[src/rtl/spi_slave_shifter.sv]
// spi_slave_shifter
//   SPI slave serial engine. Oversamples SS_n/SCLK/MOSI on PCLK, deserialises
//   MOSI into rx words and serialises a buffered tx word onto MISO. Supports
//   CPOL/CPHA modes 0..3 and MSB- or LSB-first order.
//
// Ports
//   PCLK, PRESET              clock, async active-high reset
//   spe_i                     slave enable (0 forces IDLE)
//   cpol_i, cpha_i, lsbfe_i   frame format, latched on IDLE->SHIFT
//   ss_n_i, sclk_i, mosi_i    asynchronous pins from the master
//   miso_o, miso_oe_o         serial data out and its output enable
//   tx_data_i, tx_load_i      transmit holding register write port
//   tx_ready_o                holding register empty
//   rx_data_o, rx_valid_o     last complete rx word and its update pulse
//   tx_underrun_o             pulse: shift register loaded from an empty buffer
//   busy_o                    frame in progress (SHIFT)
module spi_slave_shifter #(
    parameter int DATA_W      = 8,
    parameter int SYNC_STAGES = 2
) (
    input  logic              PCLK,
    input  logic              PRESET,
    input  logic              spe_i,
    input  logic              cpol_i,
    input  logic              cpha_i,
    input  logic              lsbfe_i,
    input  logic              ss_n_i,
    input  logic              sclk_i,
    input  logic              mosi_i,
    output logic              miso_o,
    output logic              miso_oe_o,
    input  logic [DATA_W-1:0] tx_data_i,
    input  logic              tx_load_i,
    output logic              tx_ready_o,
    output logic [DATA_W-1:0] rx_data_o,
    output logic              rx_valid_o,
    output logic              tx_underrun_o,
    output logic              busy_o
);

    localparam int              CNT_W = $clog2(DATA_W);
    localparam logic [CNT_W-1:0] LAST = CNT_W'(DATA_W - 1);

    typedef enum logic {IDLE, SHIFT} state_t;

    state_t state_q, state_d;

    // ---------------- input conditioning ----------------
    logic [SYNC_STAGES-1:0] ss_sync, sclk_sync, mosi_sync;
    logic                   sclk_d;
    logic                   ss_s, sclk_s, mosi_s;

    assign ss_s   = ss_sync[SYNC_STAGES-1];
    assign sclk_s = sclk_sync[SYNC_STAGES-1];
    assign mosi_s = mosi_sync[SYNC_STAGES-1];

    always_ff @(posedge PCLK or posedge PRESET) begin
        if (PRESET) begin
            ss_sync   <= '1;
            sclk_sync <= '0;
            mosi_sync <= '0;
            sclk_d    <= 1'b0;
        end else begin
            ss_sync   <= {ss_sync[SYNC_STAGES-2:0], ss_n_i};
            sclk_sync <= {sclk_sync[SYNC_STAGES-2:0], sclk_i};
            mosi_sync <= {mosi_sync[SYNC_STAGES-2:0], mosi_i};
            sclk_d    <= sclk_s;
        end
    end

    logic sclk_rise, sclk_fall;
    assign sclk_rise = sclk_s & ~sclk_d;
    assign sclk_fall = ~sclk_s & sclk_d;

    // ---------------- FSM ----------------
    logic enter, leave;

    always_ff @(posedge PCLK or posedge PRESET) begin
        if (PRESET) state_q <= IDLE;
        else        state_q <= state_d;
    end

    always_comb begin
        state_d = state_q;
        enter   = 1'b0;
        leave   = 1'b0;
        case (state_q)
            IDLE:  if (!ss_s && spe_i) begin
                       state_d = SHIFT;
                       enter   = 1'b1;
                   end
            SHIFT: if (ss_s || !spe_i) begin
                       state_d = IDLE;
                       leave   = 1'b1;
                   end
            default: state_d = IDLE;
        endcase
    end

    assign busy_o    = (state_q == SHIFT);
    assign miso_oe_o = (state_q == SHIFT);

    // ---------------- datapath ----------------
    logic              mode_cpol, mode_cpha, mode_lsb;
    logic [CNT_W-1:0]  bit_cnt;
    logic              skip_first, reload_pending;
    logic [DATA_W-1:0] tx_shift, rx_shift, rx_next, tx_adv, tx_hold;
    logic              active, sample_stb, shift_stb, frame_done, buf_load;

    // Strobes are ignored in the cycle the FSM is leaving SHIFT so that an
    // abort never completes a word or consumes the holding register.
    assign active     = (state_q == SHIFT) && !leave;
    assign sample_stb = active && ((mode_cpol == mode_cpha) ? sclk_rise : sclk_fall);
    assign shift_stb  = active && ((mode_cpol == mode_cpha) ? sclk_fall : sclk_rise);
    assign frame_done = sample_stb && (bit_cnt == LAST);
    assign buf_load   = enter || (shift_stb && !skip_first && reload_pending);

    assign rx_next = mode_lsb ? {mosi_s, rx_shift[DATA_W-1:1]}
                              : {rx_shift[DATA_W-2:0], mosi_s};
    assign tx_adv  = mode_lsb ? {1'b1, tx_shift[DATA_W-1:1]}
                              : {tx_shift[DATA_W-2:0], 1'b1};

    assign miso_o = mode_lsb ? tx_shift[0] : tx_shift[DATA_W-1];

    always_ff @(posedge PCLK or posedge PRESET) begin
        if (PRESET) begin
            mode_cpol      <= 1'b0;
            mode_cpha      <= 1'b0;
            mode_lsb       <= 1'b0;
            bit_cnt        <= '0;
            skip_first     <= 1'b0;
            reload_pending <= 1'b0;
            tx_shift       <= '1;
            rx_shift       <= '0;
            rx_data_o      <= '0;
            rx_valid_o     <= 1'b0;
            tx_underrun_o  <= 1'b0;
        end else begin
            rx_valid_o    <= frame_done;
            tx_underrun_o <= buf_load && tx_ready_o;

            if (enter) begin
                mode_cpol      <= cpol_i;
                mode_cpha      <= cpha_i;
                mode_lsb       <= lsbfe_i;
                bit_cnt        <= '0;
                skip_first     <= cpha_i;   // CPHA=1: first shift edge only opens the bit
                reload_pending <= 1'b0;
                rx_shift       <= '0;
            end else if (leave) begin
                bit_cnt        <= '0;
                skip_first     <= 1'b0;
                reload_pending <= 1'b0;
            end else begin
                if (sample_stb) begin
                    rx_shift <= rx_next;
                    if (frame_done) begin
                        bit_cnt        <= '0;
                        reload_pending <= 1'b1;
                        rx_data_o      <= rx_next;
                    end else begin
                        bit_cnt <= bit_cnt + CNT_W'(1);
                    end
                end
                if (shift_stb) begin
                    if (skip_first)          skip_first     <= 1'b0;
                    else if (reload_pending) reload_pending <= 1'b0;
                    else                     tx_shift       <= tx_adv;
                end
            end

            // An empty buffer sends all-ones rather than stale data.
            if (buf_load) tx_shift <= tx_ready_o ? '1 : tx_hold;
        end
    end

    // Holding register. A write in the same cycle as a buffer load lands
    // after the shift register has taken the old content.
    always_ff @(posedge PCLK or posedge PRESET) begin
        if (PRESET) begin
            tx_hold    <= '0;
            tx_ready_o <= 1'b1;
        end else if (tx_load_i && tx_ready_o) begin
            tx_hold    <= tx_data_i;
            tx_ready_o <= 1'b0;
        end else if (buf_load) begin
            tx_ready_o <= 1'b1;
        end
    end

endmodule

[config.mk]
export PLATFORM = ihp-sg13g2
export DESIGN_NAME = spi_slave_shifter
export DESIGN_NICKNAME = d
export VERILOG_FILES = /design/src/rtl/spi_slave_shifter.sv
export SDC_FILE = /design/constraint.sdc
export NUM_CORES = 1
export LEC_CHECK = 0
export ABC_AREA = 0
export BUFFER_PORTS_ARGS = -buffer_cell sg13g2_buf_4
export CAP_MARGIN = 20
export CORE_UTILIZATION = 40
export CTS_CLUSTER_DIAMETER = 30
export DETAILED_ROUTE_END_ITERATION = 8
export PLACE_DENSITY = 0.67
export SYNTH_ARGS = -nofsm -noshare
export SYNTH_HDL_FRONTEND = slang
export SYNTH_SLANG_ARGS = --single-unit
[constraint.sdc]
create_clock -name PCLK -period 1.4 [get_ports PCLK]
set_input_delay 0.28 -clock PCLK [delete_from_list [all_inputs] [get_ports PCLK]]
set_output_delay 0.28 -clock PCLK [all_outputs]
set_load 0.05 [all_outputs]
==> results.cfg, run 1 <==
[placement]
finalWeightedCongestion = 0.4749
dp_hpwl_um = 4626
port_buffers = 31

[worst_hold_path]
hold_class = in -> reg

[floorplan]
taps = 0
design.core.area_um2 = 10000
die_w_um = 137.2
die_h_um = 137.2
initial_core_util = 0.4175
die_area_um2 = 18810
ios = 32
placement_rows = 26

[sta]
maxSlewHeadroom = 0.9129
final.period_utilization = 0.9168
hold_viol = 0
period_needed_ns = 1.283
fanout_violations = 0
rsz0062_at_grt = false
max_clock_freq_mhz = 779.1
worst_pin_slew_ns = 0.2185
finalClockSkew_ns = 0.004512
setup_tns_ns = 0
drv_slew = 0
setup_viol = 0

[route]
wl_per_cell_um = 22.90
drt_iter0_markers = 78
vias = 1496
drc = 0
dr.pass1.iters = 6
vias_per_cell = 5.688
wirelength_um = 6024
ant_nets = 0

[synth]
synthFlopType = dfrbpq_1
ys_types = 25
muxShareOfSynthArea = 0.1408
yosysWarningCount = 1
synthXorXnorAreaFrac = 0.01391
syn_nets = 225
synth_area_um2 = 4175
synthCells = 207
synth_comb_area_leader = multiplexers
synth_seq_area_share = 0.5984
synth_compound_area_frac = 0.08256
syn_area_per_cell_um2 = 20.17
synthSimpleGateAreaFrac = 0.1269
ys_seq_elements = 51

[clock_tree]
cts-root-buf = buf_4
clk_pin_slew_ns = 0.05
clock_path_buffers = 2
htreeDepth = 3
hold_buffers = 0
cts_made_buffers = 9
postCtsSetupBuffers = 0
cts_tree = done
postCtsResizedCells = 0
cts.sinks = 51
clk_latency_ns = 0.23

[final_layout]
drive_gt1_frac = 0.2129
multiInputGateArea_um2 = 1520
fill_cells = 574
syn_to_final_growth_pct = 17.12
n_antenna_cell = 0
regArea_um2 = 2498
utilization = 0.4889
final_nets = 278

[pwr]
power_density_nw_per_um2 = 693.6
total_power_w = 0.003392
leakagePower_nw = 347.1
max-vdd-ir-drop_mv = 5.592

[grt]
grt.total_usage = 0.04739
grt_max_degree = 9
grt_pass1_vias = 1655
grt_pass1_wl_um = 10030
grt_overflow = 0
antenna_found_initial = 0

[setup_path]
critPathKind = reg -> reg
cp_max_fo = 8
cp.arrival_ns = 1.40
worstPathRequired_ns = 1.52
reg2regPathDepth = 5
worstSetupEndpointType = register
r2r_end = rx_data_o[5]
timing.rr.start = mode_cpha
start_kind = register
reg2reg_slack_ns = 0.12
setup.worst_path.end = rx_data_o[5]
cp-startpoint = mode_cpha

[run_status]
outcome = finished, final reports clean

[flow_run]
maxCapViolCount = 0
-- report_power, final --
group          internal (W)  total [W]  switching (W)
clock network      0.000248   0.000556       0.000309
registers           0.00224    0.00233      0.0000810
logic              0.000281   0.000509       0.000228
total               0.00277    0.00339       0.000618
-- how the worst min path moves through the flow --
stage / start / to / slack, ns / cells after the start
4_1_cts: sclk_i / sclk_sync[0] / 0.12 / 1
6_report: sclk_i / sclk_sync[0] / 0.13 / 1
2_1_floorplan: mosi_sync[0] / mosi_sync[1] / 0.18 / 0
3_3_place_gp: ss_sync[0] / ss_sync[1] / 0.18 / 0
5_1_grt: sclk_i / sclk_sync[0] / 0.1 / 1
3_5_place_dp: sclk_sync[0] / sclk_sync[1] / 0.18 / 0
-- state kept, by name, indices dropped and copies added (netlist names), 2 cells and up --
signal,cells
rx_data_o,8
mosi_sync,2
tx_shift,8
ss_sync,2
tx_hold,8
bit_cnt,3
sclk_sync,2
rx_shift,8
-- cell usage after synthesis, types with 3 or more instances --
| cell type | instances | area (um^2) |
|---|---|---|
| buf_1 | 7 | 50.80 |
| dfrbpq_1 | 51 | 2498 |
| nor2b_1 | 3 | 27.22 |
| mux2_1 | 28 | 508.0 |
| nand2_1 | 22 | 159.7 |
| o21ai_1 | 15 | 136.1 |
| mux2_2 | 4 | 79.83 |
| nand2b_1 | 10 | 90.72 |
| a21oi_1 | 9 | 81.65 |
| inv_1 | 13 | 70.76 |
| nor2_1 | 15 | 108.9 |
| nand3_1 | 5 | 45.36 |
| a221oi_1 | 7 | 101.6 |
| buf_2 | 3 | 27.22 |
-- metrics by stage --
stage | setup WS [ns] | hold WS, ns | instances | instance area, um^2
finish | 0.1165 | 0.1291 | 263 | 4890
detailed placement | 0.1191 | 0.1842 | 249 | 4732
global route | 0.04779 | 0.09849 | 263 | 4890
CTS | 0.1110 | 0.1172 | 263 | 4890
floorplan | 0.01978 | 0.1836 | 207 | 4175
global placement | 0.1880 | 0.1844 | 249 | 4732
-- critical path, cell delays in order (launching register included) --
cell      delay, ns
dfrbpq_1       0.21
xor2_1         0.16
mux2_2         0.25
nor4_2         0.18
buf_2          0.19
mux2_1         0.18
-- cell usage in the layout, fill, tap and decap left out, drive strengths merged, types with 2 or more instances in the layout --
cell	Yosys	routed
dfrbpq	51	51
mux2	32	32
xor2	2	2
nand2b	10	10
a221oi	7	7
inv	14	19
nand3	5	5
nor3	2	2
nand2	22	22
nand3b	2	2
nor2b	4	4
o21ai	15	15
buf	10	61
a21oi	10	10
nor2	16	16
xnor2	2	2
-- layout make-up --
cell class | count | area share
flip-flops and latches | 51 | 0.5109
multi-input cells | 132 | 0.3109
repair buffers | 52 | 0.1299
clock buffers | 9 | 0.02672
inverters | 14 | 0.01596
clock inverters | 5 | 0.005566
-- routing by layer --
metal   GRT usage  vias up  wire length, um
Metal5          0        -                0
Metal3    0.07899       12             2842
Metal1          -      851                -
Metal4          0        0               53
Metal2     0.1148      633             3128
-- cells by family after synthesis --
logic type,count (synthesis)
compound gates,33
xor+xnor,4
buf+inv,24
flops,51
mux,32
simple gates,63
No activity file was read; power rests on OpenSTA's default activity.
==> run 2: changes to the inputs <==
- ABC_CLOCK_PERIOD_IN_PS: default -> 1400
- RECOVER_POWER: default -> 25
==> results.cfg, run 2 (synthesis gave the netlist of run 1 again) <==
[sta]
hold_viol = 0
rsz0062_at_grt = false
finalClockSkew_ns = 0.004327
period_needed_ns = 1.284
drv_slew = 0
setup_viol = 0
setup_tns_ns = 0
worst_pin_slew_ns = 0.2129
maxSlewHeadroom = 0.9151
max_clock_freq_mhz = 778.7
final.period_utilization = 0.9173
fanout_violations = 0

[floorplan]
die_area_um2 = 18810
die_w_um = 137.2
taps = 0
ios = 32
initial_core_util = 0.4175
die_h_um = 137.2
placement_rows = 26
design.core.area_um2 = 10000

[setup_path]
worstSetupEndpointType = register
start_kind = register
critPathKind = reg -> reg
worstPathRequired_ns = 1.52
cp.arrival_ns = 1.40
cp_max_fo = 8

[route]
vias = 1497
vias_per_cell = 5.692
dr.pass1.iters = 4
drt_iter0_markers = 72
wirelength_um = 6021
ant_nets = 0
wl_per_cell_um = 22.89
drc = 0

[clock_tree]
clk_pin_slew_ns = 0.05
cts.sinks = 51
clock_path_buffers = 2
cts_made_buffers = 9
htreeDepth = 3
postCtsSetupBuffers = 0
cts-root-buf = buf_4
cts_tree = done
clk_latency_ns = 0.23
postCtsResizedCells = 0
hold_buffers = 0

[pwr]
max-vdd-ir-drop_mv = 5.662
switching_share = 0.1828
p_int_w = 0.002768
p_sw_w = 0.0006194
leakagePower_nw = 347.5
seqPwrFrac = 0.686
power_density_nw_per_um2 = 696.8
clkPwrFrac = 0.165
comb_power_share = 0.149

[placement]
port_buffers = 31
placedInstanceArea_um2 = 4732
finalWeightedCongestion = 0.4749
dp_hpwl_um = 4626

[grt]
grt_pass1_vias = 1655
grt_max_degree = 9
grt.total_usage = 0.04739
antenna_found_initial = 0
grt_pass1_wl_um = 10030
grt_overflow = 0

[flow_run]
maxCapViolCount = 0

[final_layout]
fill_cells = 575
final_cell_mix = dfrbpq_1, buf_4, mux2_1
final_common_cell = dfrbpq_1
n_antenna_cell = 0
final_area_um2 = 4863
final_nets = 278
drive_gt1_frac = 0.1825
syn_to_final_growth_pct = 16.47

[worst_hold_path]
hold_class = reg -> reg

[run_status]
outcome = finished, final reports clean
-- run 2: cell count changes in the layout (fill, tap and decap cells not counted), sizes merged --
cell / delta
buf: -4
dlygate4sd2: +4
-- run 2: final timing paths --
kind	start	to	slack [ns]	depth (start not counted)
max in group asynchronous	PRESET	rx_data_o[7]	0.42	4
max reg2reg	mode_cpha	rx_data_o[5]	0.12	5
max	mode_cpha	rx_data_o[5]	0.12	5
min	ss_sync[0]	ss_sync[1]	0.20	0
min in group asynchronous	PRESET	tx_hold[7]	0.47	2
min reg2reg	ss_sync[0]	ss_sync[1]	0.20	0
-- run 2: cell type report --
type / count / area, um^2 / share of cell area
Sequential cell: 51 / 2498 / 0.5138
Inverter: 14 / 76.20 / 0.01567
Clock buffer: 9 / 130.6 / 0.02687
Clock inverter: 5 / 27.22 / 0.005597
Multi-Input combinational cell: 132 / 1520 / 0.3127
Timing Repair Buffer: 52 / 609.6 / 0.1254
-- run 2: routing by layer --
| metal | vias up | routed length, um | global-route usage |
|---|---|---|---|
| Metal1 | 853 | - | - |
| Metal2 | 633 | 3138 | 0.1148 |
| Metal3 | 11 | 2833 | 0.07899 |
| Metal4 | 0 | 49 | 0 |
| Metal5 | - | 0 | 0 |
-- run 2: per-stage QoR --
step                hold WS [ns]  std cells  total power [W]  setup slack (ns)    util
floorplan                 0.1836        207         0.002725           0.01978       -
global placement          0.1844        249         0.002861            0.1880  0.4731
detailed placement        0.1842        249         0.002871            0.1191  0.4731
CTS                       0.1172        263         0.003425            0.1110  0.4889
global route              0.2026        263         0.003534           0.04779  0.4862
finish                    0.1975        263         0.003388            0.1158  0.4862
-- run 2: worst max-delay path: stages (launching register included) --
cell and delay (ns):
dfrbpq_1 0.21, xor2_1 0.16, mux2_2 0.25, nor4_2 0.18, buf_2 0.20, mux2_1 0.18
-- run 2: power groups by stage --
stage | clock, W | sequential, W | combinational (W)
after global placement | 0 | 0.00235 | 0.000507
final | 0.000558 | 0.00233 | 0.000504
after global routing | 0.000632 | 0.00235 | 0.000555
after CTS | 0.000580 | 0.00233 | 0.000516
after floorplan | 0 | 0.00233 | 0.000391
after detailed placement | 0 | 0.00236 | 0.000514
==> run 3: changes to the inputs <==
- CORE_UTILIZATION: 40 -> 39
- PLACE_DENSITY: 0.67 -> 0.65
==> results.cfg, run 3 (synthesis gave the netlist of run 1 again) <==
[pwr]
power_density_nw_per_um2 = 695.2
max-vdd-ir-drop_mv = 4.934
leakagePower_nw = 379.5

[sta]
worst_pin_slew_ns = 0.2204
maxSlewHeadroom = 0.9121
fanout_violations = 0
fin_ws_ns = 0.1384
period_needed_ns = 1.262
rsz0062_at_grt = false
final.period_utilization = 0.9012
setup_viol = 0
finalClockSkew_ns = 0.006008
hold_viol = 0
setup_tns_ns = 0
drv_slew = 0
max_clock_freq_mhz = 792.6

[setup_path]
crit_chain = xor2_1 -> mux2_2 -> nor4_2 -> buf_2 -> mux2_1
reg2reg_slack_ns = 0.14
slowest_stage = mux2_2
worstPathRequired_ns = 1.52
cp_max_fo = 8
cp_top_family = multiplexers
cp.arrival_ns = 1.38
cpPeakStageDelay_ns = 0.25
critPathKind = reg -> reg
start_kind = register
worstPathBufferInverterCount = 1
worstSetupEndpointType = register

[floorplan]
die_area_um2 = 19170
die_h_um = 138.5
ios = 32
taps = 0
design.core.area_um2 = 10530
die_w_um = 138.5
initial_core_util = 0.3964
placement_rows = 27

[final_layout]
final_nets = 280
syn_to_final_growth_pct = 16.82
final_common_cell = dfrbpq_1
final_cell_mix = dfrbpq_1, buf_4, mux2_1
final_area_um2 = 4877
fin_cells = 265
drive_gt1_frac = 0.1811
n_antenna_cell = 0

[grt]
grt_max_degree = 9
antenna_found_initial = 0
grt_overflow = 0
grt.total_usage = 0.04917
grt_pass1_wl_um = 10480
grt_pass1_vias = 1660

[placement]
preCtsSetupSlack_ns = 0.1382
placedInstanceArea_um2 = 4739
dpl.cell_count = 251
port_buffers = 31
dp_hpwl_um = 4943
finalWeightedCongestion = 0.4759

[run_status]
outcome = finished, final reports clean

[flow_run]
maxCapViolCount = 0

[clock_tree]
clk_pin_slew_ns = 0.05
hold_buffers = 0
postCtsSetupBuffers = 0
clk_latency_ns = 0.23
cts-root-buf = buf_4
postCtsResizedCells = 0
clock_path_buffers = 2
htreeDepth = 3
cts.sinks = 51
cts_made_buffers = 9
cts_tree = done

[route]
drt_iter0_markers = 96
drc = 0
vias = 1574
vias_per_cell = 5.940
dr.pass1.iters = 4
ant_nets = 0
wl_per_cell_um = 24.24
wirelength_um = 6423

[worst_hold_path]
hold_class = reg -> reg
run 3: cell count changes in the layout (fill, tap and decap cells not counted):
cell,delta
buf_1,+2
run 3: area by class of cell:
cell class / instances / area, um^2
inverter: 14 / 76.20
timing repair buffer: 54 / 624.2
clock buffer: 9 / 130.6
clock inverter: 5 / 27.22
fill: 621 / 5655
multi-input combinational: 132 / 1520
sequential: 51 / 2498
run 3: worst register-to-register path, delay by kind of cell (launching register included):
| kind | cells | stage delay [ns] |
|---|---|---|
| mux | 2 | 0.43 |
| flops | 1 | 0.20 |
| buf+inv | 1 | 0.19 |
| simple gates | 1 | 0.17 |
| xor+xnor | 1 | 0.15 |
run 3: through the flow:
step	util	hold slack [ns]	total power [W]
global placement	0.4500	0.1843	0.002861
detailed placement	0.4500	0.1842	0.002877
floorplan	-	0.1836	0.002725
global route	0.4630	0.1999	0.003544
CTS	0.4649	0.1143	0.003430
finish	0.4630	0.1963	0.003391
run 3: worst paths after layout:
kind | endpoint | cells after the start | start
max | rx_data_o[7] | 5 | mode_cpol
min | mosi_sync[1] | 0 | mosi_sync[0]
max reg2reg | rx_data_o[7] | 5 | mode_cpol
min reg2reg | mosi_sync[1] | 0 | mosi_sync[0]
max in group asynchronous | tx_hold[4] | 4 | PRESET
min in group asynchronous | busy_o | 2 | PRESET
run 3: layer usage:
| metal | global-route usage | routed length, um | up-vias |
|---|---|---|---|
| Metal1 | - | - | 859 |
| Metal5 | 0 | 0 | - |
| Metal2 | 0.1215 | 3369 | 706 |
| Metal3 | 0.08014 | 3003 | 9 |
| Metal4 | 0 | 50 | 0 |
run 3: report_power, final:
part	total [W]	internal (W)	switching [W]
combinational	0.000507	0.000277	0.000231
sequential	0.00233	0.00224	0.0000849
clock	0.000554	0.000247	0.000306
